### src/rtl/wb_src_pkg.sv
// Shared types and constants for the register-file write-back source selector.
package wb_src_pkg;

    typedef enum logic [0:0] {
        ST_IDLE = 1'b0,
        ST_WAIT = 1'b1
    } state_t;

    localparam int DEFAULT_DATA_W  = 32;
    localparam int DEFAULT_NUM_SRC = 10;

    localparam int SRC_ALUOUT   = 0;
    localparam int SRC_SLS      = 1;
    localparam int SRC_LO       = 2;
    localparam int SRC_HI       = 3;
    localparam int SRC_SHIFTREG = 4;
    localparam int SRC_LT       = 5;
    localparam int SRC_SIGNEXT  = 6;
    localparam int SRC_SHL16    = 7;
    localparam int SRC_REGA     = 8;
    localparam int SRC_REGB     = 9;

    // A single-source mux still needs a one-bit select port.
    function automatic int sel_width(input int n);
        return (n > 1) ? $clog2(n) : 1;
    endfunction

endpackage

### src/rtl/wb_src_timer.sv
// Saturating WAIT-state cycle counter; expired marks the last permitted wait cycle.
module wb_src_timer #(
    parameter int TIMEOUT_CYCLES = 64,
    localparam int CNT_W = $clog2(TIMEOUT_CYCLES + 1)
) (
    input  logic clk,
    input  logic reset,
    input  logic clr,
    input  logic en,
    output logic expired
);

    localparam logic [CNT_W-1:0] CNT_LAST = CNT_W'(TIMEOUT_CYCLES - 1);
    localparam logic [CNT_W-1:0] CNT_MAX  = CNT_W'(TIMEOUT_CYCLES);

    logic [CNT_W-1:0] count;

    always_ff @(posedge clk or posedge reset) begin
        if (reset) begin
            count <= '0;
        end else if (clr) begin
            count <= '0;
        end else if (en && (count != CNT_MAX)) begin
            count <= count + 1'b1;
        end
    end

    // count holds the number of wait cycles already completed before this edge
    assign expired = en && (count >= CNT_LAST);

endmodule

### src/rtl/writeback_source_mux.sv
// Registered write-back source selector that waits for the chosen source to be ready.
// Optional timeout abort of the WAIT state is built when WB_SRC_TIMEOUT_EN is defined.
module writeback_source_mux
    import wb_src_pkg::*;
#(
    parameter int DATA_W         = DEFAULT_DATA_W,
    parameter int NUM_SRC        = DEFAULT_NUM_SRC,
    parameter int TIMEOUT_CYCLES = 64,
    localparam int SEL_W         = sel_width(NUM_SRC)
) (
    input  logic                      clk,
    input  logic                      reset,
    input  logic                      req_valid,
    input  logic [SEL_W-1:0]          req_sel,
    input  logic [NUM_SRC*DATA_W-1:0] src_data,
    input  logic [NUM_SRC-1:0]        src_ready,
    output logic [DATA_W-1:0]         wb_data,
    output logic [SEL_W-1:0]          wb_sel,
    output logic                      wb_valid,
    output logic                      busy,
    output logic                      err
);

    localparam int                 PAD_N     = 2 ** SEL_W;
    localparam logic [SEL_W:0]     NUM_SRC_L = NUM_SRC[SEL_W:0];

    state_t             state;
    logic [SEL_W-1:0]   wait_sel;
    logic [SEL_W-1:0]   cur_sel;
    logic [DATA_W-1:0]  chan [PAD_N];
    logic [PAD_N-1:0]   rdy_pad;
    logic [DATA_W-1:0]  cur_data;
    logic               cur_ready;
    logic               sel_legal;
    logic               timeout_hit;

    // Pad sources to a power of two so any select value indexes safely.
    for (genvar k = 0; k < PAD_N; k++) begin : g_chan
        if (k < NUM_SRC) begin : g_real
            assign chan[k]    = src_data[k*DATA_W +: DATA_W];
            assign rdy_pad[k] = src_ready[k];
        end else begin : g_pad
            assign chan[k]    = '0;
            assign rdy_pad[k] = 1'b0;
        end
    end

    assign cur_sel   = (state == ST_IDLE) ? req_sel : wait_sel;
    assign cur_data  = chan[cur_sel];
    assign cur_ready = rdy_pad[cur_sel];
    assign sel_legal = ({1'b0, req_sel} < NUM_SRC_L);

`ifdef WB_SRC_TIMEOUT_EN
    wb_src_timer #(
        .TIMEOUT_CYCLES (TIMEOUT_CYCLES)
    ) u_timer (
        .clk     (clk),
        .reset   (reset),
        .clr     (state == ST_IDLE),
        .en      (state == ST_WAIT),
        .expired (timeout_hit)
    );
`else
    assign timeout_hit = 1'b0;
`endif

    always_ff @(posedge clk or posedge reset) begin
        if (reset) begin
            state    <= ST_IDLE;
            wait_sel <= '0;
            wb_data  <= '0;
            wb_sel   <= '0;
            wb_valid <= 1'b0;
            busy     <= 1'b0;
            err      <= 1'b0;
        end else begin
            wb_valid <= 1'b0;
            err      <= 1'b0;
            case (state)
                ST_IDLE: begin
                    if (req_valid) begin
                        if (!sel_legal) begin
                            err <= 1'b1;
                        end else if (cur_ready) begin
                            wb_data  <= cur_data;
                            wb_sel   <= req_sel;
                            wb_valid <= 1'b1;
                        end else begin
                            wait_sel <= req_sel;
                            state    <= ST_WAIT;
                            busy     <= 1'b1;
                        end
                    end
                end
                ST_WAIT: begin
                    // Ready takes priority over a timeout expiring on the same edge.
                    if (cur_ready) begin
                        wb_data  <= cur_data;
                        wb_sel   <= wait_sel;
                        wb_valid <= 1'b1;
                        state    <= ST_IDLE;
                        busy     <= 1'b0;
                    end else if (timeout_hit) begin
                        err   <= 1'b1;
                        state <= ST_IDLE;
                        busy  <= 1'b0;
                    end
                end
                default: begin
                    state <= ST_IDLE;
                    busy  <= 1'b0;
                end
            endcase
        end
    end

endmodule

### config.mk
export PLATFORM = asap7
export DESIGN_NAME = writeback_source_mux
export DESIGN_NICKNAME = d
export VERILOG_FILES = /design/src/rtl/wb_src_pkg.sv /design/src/rtl/wb_src_timer.sv /design/src/rtl/writeback_source_mux.sv
export SDC_FILE = /design/constraint.sdc
export NUM_CORES = 1
export LEC_CHECK = 0
export BUFFER_PORTS_ARGS = -buffer_cell BUFx2_ASAP7_75t_R
export CORE_ASPECT_RATIO = 1.1
export CORE_MARGIN = 2
export CORE_UTILIZATION = 48
export CORNER = BC
export CTS_CLUSTER_SIZE = 14
export DETAILED_ROUTE_END_ITERATION = 6
export PLACE_DENSITY_LB_ADDON = 0.1
export SYNTH_ARGS = -nofsm -noshare
export SYNTH_HDL_FRONTEND = slang
export SYNTH_SLANG_ARGS = --single-unit
### constraint.sdc
# times in ps, capacitances in fF
create_clock -name clk -period 270 [get_ports clk]
set_input_delay 27 -clock clk [delete_from_list [all_inputs] [get_ports clk]]
set_output_delay 27 -clock clk [all_outputs]
set_load 3 [all_outputs]
Word-level counts from Yosys, hierarchy flattened
Cells that the tools add are included.
- register bits after elaboration: 44
- input port bits: 337
- order comparisons: 3
- equality and inequality tests: 5
- muxes and demuxes: 31
- bitwise logic cells: 3
- reductions and logical operators: 4
- operator list (operator ; count):
    32-bit two-way mux ; 5
    32-bit binary-select mux with 4-bit select ; 1
    32-bit case mux with 2 select lines ; 1
    4-bit two-way mux ; 5
    1-bit two-way mux ; 13
    4-bit AND reduction ; 3
    2-bit != test (second input constant) ; 4
    1-bit case mux with 2 select lines ; 4
    4-bit case mux with 2 select lines ; 1
    5-bit greater-or-equal comparator (second input constant) ; 1
    4-bit by 5-bit less-than comparator with 1-bit output (second input constant) ; 1
    4-bit NOT with 5-bit output ; 1
    1-bit binary-select mux with 4-bit select ; 1
    4-bit less-than comparator (second input constant) ; 1
    2-bit by 1-bit != test with 1-bit output (second input constant) ; 1
    1-bit NOT ; 2
    2-bit AND reduction ; 1

Depth between registers and ports, before layout
Gate-level depths: netlist of the first run.
- depth in word-level cells: 9
- gate-level depth with buffers: 10
- mapped depth without buffers: 7

Worst setup path before layout of the first run
Ideal clock, no wire load.
- kind: register to register
- start point: reg state
- end point: reg wb_data[11]
- setup time: 15.0 ps
- arrival time: 237.7 ps
- slack: 17.4 ps
- stages on the path, launching flop included: 11
- period minus slack after synthesis: 252.6 ps
- cells stage by stage: DFFASRHQNx1 -> BUFx3 -> NAND2x1 -> BUFx3 -> BUFx2 -> BUFx2 -> AND3x1 -> AO21x1 -> AOI211x1 -> OA33x2 -> AOI21x1
- cells in the longest elaborated chain, start to end: 9
- ends and longest elaborated chain (item ; line ; text):
    start: declaration ; writeback_source_mux.sv:27 ; state_t state;
    start signal: assignment ; writeback_source_mux.sv:69 ; state <= ST_IDLE;
    start signal: assignment ; writeback_source_mux.sv:90 ; state <= ST_WAIT;
    start signal: assignment ; writeback_source_mux.sv:101 ; state <= ST_IDLE;
    4-bit two-way mux ; writeback_source_mux.sv:48 ; assign cur_sel = (state == ST_IDLE) ? req_sel : wait_sel;
    4-bit NOT with 5-bit output (implied by the code) ; writeback_source_mux.sv:49 ; assign cur_data = chan[cur_sel];
    32-bit binary-select mux with 4-bit select ; writeback_source_mux.sv:49 ;
    32-bit two-way mux (implied by the code) (2 in a row) ; writeback_source_mux.sv:49 ;
    32-bit two-way mux ; writeback_source_mux.sv:84, writeback_source_mux.sv:97 ;
    32-bit two-way mux ; writeback_source_mux.sv:82 ; if (!sel_legal) begin
    32-bit two-way mux ; writeback_source_mux.sv:81 ; if (req_valid) begin
    32-bit case mux with 2 select lines ; writeback_source_mux.sv:79 ; case (state)
    end signal: assignment ; writeback_source_mux.sv:85 ; wb_data <= cur_data;
    end signal: assignment ; writeback_source_mux.sv:98 ; wb_data <= cur_data;
    end: declaration ; writeback_source_mux.sv:17 ; output logic [DATA_W-1:0] wb_data,
Parallel ways exist; a longest one is shown, timed or not. The select of a mux whose other input is x is not followed.
A chain may end at the register's enable or synchronous reset.

Worst setup path in the final report of the first run
- start point: reg state
- end point: reg wb_data[22]
The elaborated chain is that of the path after synthesis.

==> metrics.yaml, run 1 <==
worst-endpoint-arrival_ps: 306
fill_cells: 1069
detailedRoute.firstPassIterationCount: 4
synth.yosys.warnings: 1
m4_length_um: 610
placeableCoreArea_um2: 176
power_mw: 3.96
synth_comb_area_leader: "compound AO/OA/AOI/OAI gates"
criticalPathCategory: "flop to flop"
antenna_left: 0
yosys.area_share.adder: 0
synth_largest_type_area_fraction: 0.191
globalplace.congestion: 0.609
total_half_perimeter_wirelength_after_legalization_and_detailed_placement_mm: 2.82
grt_setup_unrepaired: "false"
netlist_area_pre_place_um2: 87.2
report.final.hold_viol_count: 0
worst_r2r_path_depth: 8
highest_signal_layer: "M6"
timing.final.setup_violations: 9
clock_buffers_created_by_tritoncts: 5
placed_cell_area_um2: 118
cts-root-buf: "BUFx4"
fraction_of_final_layout_cells_sized_beyond_drive_strength_1: 0.496
grt_pass1_vias: 8748
synth_area_leader_cell: "DFFASRHQNx1"
cp_data_required_time_ps: 301
drt-wirelength-per-cell_um: 2.90
vias: 9688
hold_fix_buffers_cts: 2
grt_first_pass_wirelength_mm: 5.09
yosys.area_share.xor_xnor: 0
achievable-frequency_mhz: 3640
cp_slowest_cell: "DFFASRHQNx1"
crit_buf_inv: 2
remaining_drc_errors: 0
clk_pin_slew_ps: 20
worst_setup_path_startpoint: "state$_DFF_PP0_"
ff2ff_setup_slack_ps: -4
gr-usage-all-layers: 0.133
synthArstFlopShare: 1.00
ctsHtreeMaxLevel: 2
gate_count_of_the_mapped_netlist: 738
power.ir.vdd_worst_mv: 13.1
worstMarginPinSlew_ps: 124
clock_sinks: 44
p_leak_nw: 62.5
synth-compound-area-share: 0.533
primary_flip_flop_cell_chosen_by_synthesis_mapping: "DFFASRHQNx1"
rows: 51
starting_density: 0.495
layout_min_cycle_time_ps: 274
synth-seq-cells: 44
num_antenna_cells: 0
finalNetCount: 1453
seq_area_frac_synth: 0.191
status: "complete, but fails checks"
die_area_um2: 306
power.density_cell_area_mw_per_mm2: 33300
slew_headroom: 0.613
worstReg2RegStart: "state$_DFF_PP0_"
synthSimpleGateAreaFrac: 0.168
crit_family: "compound AO/OA/AOI/OAI gates"
tritoncts: "built"
top_area_cells_in_the_synthesized_netlist: "DFFASRHQNx1 19%, AND3x1 13%, AOI211x1 13%"
die_w_um: 16.9
drv.max_cap_violation_count: 0
grt_start_max_net_pins: 70
wirelength_mm: 3.53
wire_length_on_m2_mm: 1.11
post-route-period-util: 1.02
setup_slack_ps: -4.43
timing.critical_path.from_type: "flop"
violations: "setup timing"
setup_total_negative_slack_ps: -31.9
slew_violations: 0
grt.overflow.total: 0
cts.repair_timing.setup_buffer_count: 0
boundaryPins: 376
clkLatencyLatePin_ps: 45
synth_cell_type_count: 29
max_stage_delay_ps: 47
hold_path_class: "input pin to async pin"
synthToLayoutAreaGrowth_pct: 36.4
initialDrtViolationCount: 375
post_drt_via_cell_ratio: 7.95
cp_num_cells: 8
crit_fanout: 69
worst_path_cell_trace: "INVx2, NAND2x2, BUFx24, AO21x1, OA211x2, AOI211x1, OA33x2, AOI21x1"
design_area_um2: 119
clock_path_buffers: 2
final.setup_skew_ps: 3.82
port_buffers: 375
end_kind: "flop"
floorplan.die.height_um: 18.1
timing.critical_path.to: "wb_data[22]$_DFFE_PP0P_"
sum_of_m3_wire_segment_lengths_after_detailed_routing_mm: 1.41
post_synth.cell_area_avg_um2: 0.118
post_cts.resized_instances: 0
r2r_endpoint: "wb_data[22]$_DFFE_PP0P_"
[cell type report]
cell class                 instances  area [µm²]  share of cell area
timing repair buffer             418        32.9               0.276
tie                               44        1.92              0.0162
tap                              102        2.97              0.0250
sequential                        44        16.7               0.140
multi-input combinational        551        61.4               0.516
clock buffer                       7       0.816             0.00687
inverter                          52        2.29              0.0192
[report_power, final]
group | switching [mW] | internal [mW] | total, mW
Combinational | 1.80 | 1.47 | 3.26
Clock | 0.0844 | 0.0743 | 0.159
Sequential | 0.0816 | 0.451 | 0.533
Total | 1.97 | 1.99 | 3.96
[Yosys cell counts, types with 2 or more instances]
cell	instances
AOI21x1	71
OR3x1	11
BUFx6f	5
NOR2x1	3
BUFx3	2
BUFx2	81
NAND2x1	10
AND3x1	130
OA21x2	40
AND2x2	7
OA22x2	4
OA211x2	34
OAI22x1	2
DFFASRHQNx1	44
OA33x2	33
OAI21x1	34
AOI211x1	65
AO21x1	99
INVx1	51
OR2x2	3
[worst min-delay path, cell delays in order]
cell   delay (ps)
BUFx2          10
INVx1           5
BUFx3          36
[layer usage]
metal | global-route usage | up-vias
M3 | 0.230 | 981
M5 | 0.0825 | 6
M6 | 0 | 0
M7 | 0 | -
M4 | 0.0766 | 263
M2 | 0.272 | 4922
M1 | - | 3516
[per-stage QoR]
stage                util  worst slack, ps  std cells  hold WS [ps]
detailed placement  0.669             25.1       1209          38.4
CTS                 0.675             22.7       1218          4.91
floorplan               -             17.4        781          28.1
global route        0.675             3.01       1218          4.20
finish              0.675            -4.43       1218          4.96
global placement    0.669             27.3       1209          38.8
[worst min path at each step]
| stage | from | end | slack [ps] |
|---|---|---|---|
| after floorplan | req_sel[3] | err$_DFF_PP0_ | 28 |
| after global placement | busy$_DFFE_PP0P_ | busy$_DFFE_PP0P_ | 39 |
| after detailed placement | busy$_DFFE_PP0P_ | busy$_DFFE_PP0P_ | 38 |
| after CTS | src_data[273] | wb_data[17]$_DFFE_PP0P_ | 5 |
| after global routing | src_data[273] | wb_data[17]$_DFFE_PP0P_ | 4 |
| final | reset | wb_data[15]$_DFFE_PP0P_ | 5 |
[state kept, by name (all words and copies together), names as in the netlist]
register,flops
err,1
wb_data,32
state,1
wb_sel,4
wb_valid,1
wait_sel,4
busy,1
[cells in the final DEF, fill, tap and decap left out, types with 25 or more instances in the layout]
cell type    Yosys  layout
AO21x1          99      98
DFFASRHQNx1     44      44
OAI21x1         34      34
INVx1           51      51
AOI211x1        65      65
AND3x1         130     130
OA33x2          33      33
OA21x2          40      40
BUFx2           81     378
OA211x2         34      34
AOI21x1         71      71
BUFx3            2      25
TIEHIx1          1      44
[cell families after synthesis]
family | Yosys count
other cells | 1
buf+inv | 142
compound gates | 385
simple gates | 166
flops | 44
Power figures use the tool's default switching activity.
==> run 2, diff against run 1 <==
Clock period 270 ps to 255 ps, I/O delays scaled along.
==> run 2 against run 1 <==
The flow finishes with violations (hold timing). Worst setup slack improved by 7.6 ps. Sequential cell count unchanged. Sequential share of layout area decreased by 0.17 points. Maximum frequency increased by 9.0%. Critical path depth unchanged. Die area unchanged. Combinational power increased by 8.0%. First-iteration DRC count decreased by 33%. Cell area increased by 1.2%. Wire length increased by 0.37%. Largest power group unchanged.
==> metrics.yaml, run 2 (synthesis results as in run 1) <==
slew_violations: 0
clock_sinks: 44
cts-root-buf: "BUFx4"
post_drt_via_cell_ratio: 7.90
clk_pin_slew_ps: 20
criticalPathCategory: "flop to flop"
placed_cell_area_um2: 119
die_w_um: 16.9
achievable-frequency_mhz: 3970
antenna_left: 0
boundaryPins: 376
layout_min_cycle_time_ps: 252
drt-wirelength-per-cell_um: 2.87
p_leak_nw: 63.8
fraction_of_final_layout_cells_sized_beyond_drive_strength_1: 0.503
port_buffers: 375
wirelength_mm: 3.55
cts.repair_timing.setup_buffer_count: 0
rows: 51
crit_family: "buffers and inverters"
starting_density: 0.495
placeableCoreArea_um2: 176
clock_path_buffers: 2
crit_fanout: 31
multi_input_comb_area_um2: 61.4
initialDrtViolationCount: 251
hold_ws_ps: -0.640
power.ir.vdd_worst_mv: 11.4
ctsHtreeMaxLevel: 2
layout_top_registers: "wb_data (32), wait_sel (4), wb_sel (4)"
status: "complete, but fails checks"
hold_path_class: "input pin to async pin"
stdcell_count: 1235
die_area_um2: 306
end_kind: "flop"
cp_slowest_cell: "DFFASRHQNx1"
final_core_utilization: 0.683
largest_register_ffs: 32
grt.overflow.total: 0
drv.max_cap_violation_count: 0
remaining_drc_errors: 0
design_area_um2: 120
timing.final.setup_violations: 0
setup_total_negative_slack_ps: 0
worst_path_cell_trace: "BUFx4f, NAND2x2, NAND2x2, BUFx10, BUFx6f, AOI211x1, OA33x2, AOI21x1"
power.density_cell_area_mw_per_mm2: 35300
vias: 9761
seqCellArea_um2: 16.7
max_stage_delay_ps: 48
violations: "hold timing"
grt_setup_unrepaired: "true"
total_half_perimeter_wirelength_after_legalization_and_detailed_placement_mm: 2.89
grt_first_pass_wirelength_mm: 5.10
crit_buf_inv: 3
tritoncts: "built"
max_flop_register: "wb_data"
leading_cell_type_in_the_layout_fill_and_taps_excluded: "BUFx2"
floorplan.die.height_um: 18.1
final.setup_skew_ps: 2.30
finalNetCount: 1470
cp_data_required_time_ps: 288
placed_cells_incl_taps: 1226
cpMostUsedCell: "NAND2x2"
fill_cells: 1086
slew_headroom: 0.599
grt_pass1_vias: 8849
layout.cells.most_common_list: "378 x BUFx2, 130 x AND3x1, 98 x AO21x1, 71 x AOI21x1, 65 x AOI211x1"
synthToLayoutAreaGrowth_pct: 38.0
detailedRoute.firstPassIterationCount: 4
post-route-period-util: 0.988
report.final.hold_viol_count: 1
globalplace.congestion: 0.617
timing.critical_path.from_type: "flop"
worstMarginPinSlew_ps: 128
grt_start_max_net_pins: 48
gr-usage-all-layers: 0.133
worst-endpoint-arrival_ps: 285
num_antenna_cells: 0
clkLatencyLatePin_ps: 44
clock_buffers_created_by_tritoncts: 5
run 2: changes by cell type in the layout (fill, tap and decap cells not counted), sizes merged:
cell  previous run  this run
BUF            425       442
run 2: stage by stage:
stage	total power, mW	setup WS [ps]
floorplan	3.39	2.38
global placement	4.04	15.6
detailed placement	4.06	14.2
CTS	4.23	11.3
global route	4.40	-0.106
finish	4.25	3.19
run 2: final cells by class:
type | count | share of cell area
clock buffer | 7 | 0.00678
inverter | 52 | 0.0190
multi-input combinational | 551 | 0.510
sequential | 44 | 0.139
tap | 102 | 0.0247
tie | 44 | 0.0160
timing repair buffer | 435 | 0.285
run 2: worst min-delay path, cell delays in order:
cell and delay [ps]:
BUFx2 10, INVx1 5, BUFx3 33
run 2: what timing repair did:
action,4_1_cts,5_1_grt
hold buffers,2,0
resized for setup,0,3
setup endpoints to repair,0,5
endpoints found under the hold margin,1,0
run 2: worst paths after layout:
check	end	start	slack, ps	cells after the start
worst max-delay path	wb_data[18]$_DFFE_PP0P_	state$_DFF_PP0_	3	8
worst min-delay path	wb_valid$_DFF_PP0_	reset	-0.6	3
worst max register to register	wb_data[18]$_DFFE_PP0P_	state$_DFF_PP0_	3	8
worst min register to register	busy$_DFFE_PP0P_	busy$_DFFE_PP0P_	40	1
max in group asynchronous	busy$_DFFE_PP0P_	reset	216	3
min in group clk	wb_data[15]$_DFFE_PP0P_	src_data[271]	5	4
run 2: per-layer routing:
metal  up-vias  global-route usage  wire, µm  part of all wire
M1        3550                   -         -                 -
M2        4991               0.270      1090              0.31
M3         965               0.235      1460              0.41
M4         249              0.0793       618              0.17
M5           4              0.0770       371              0.10
M6           2            0.000201         0                 0
M7           -             0.00169         5            0.0014
run 2: power by group:
part / leakage (nW) / switching (mW) / total [mW] / internal, mW
clock network: 0.652 / 0.0894 / 0.168 / 0.0786
registers: 5.31 / 0.0832 / 0.561 / 0.478
logic: 57.9 / 1.92 / 3.52 / 1.60
total: 63.8 / 2.09 / 4.25 / 2.16
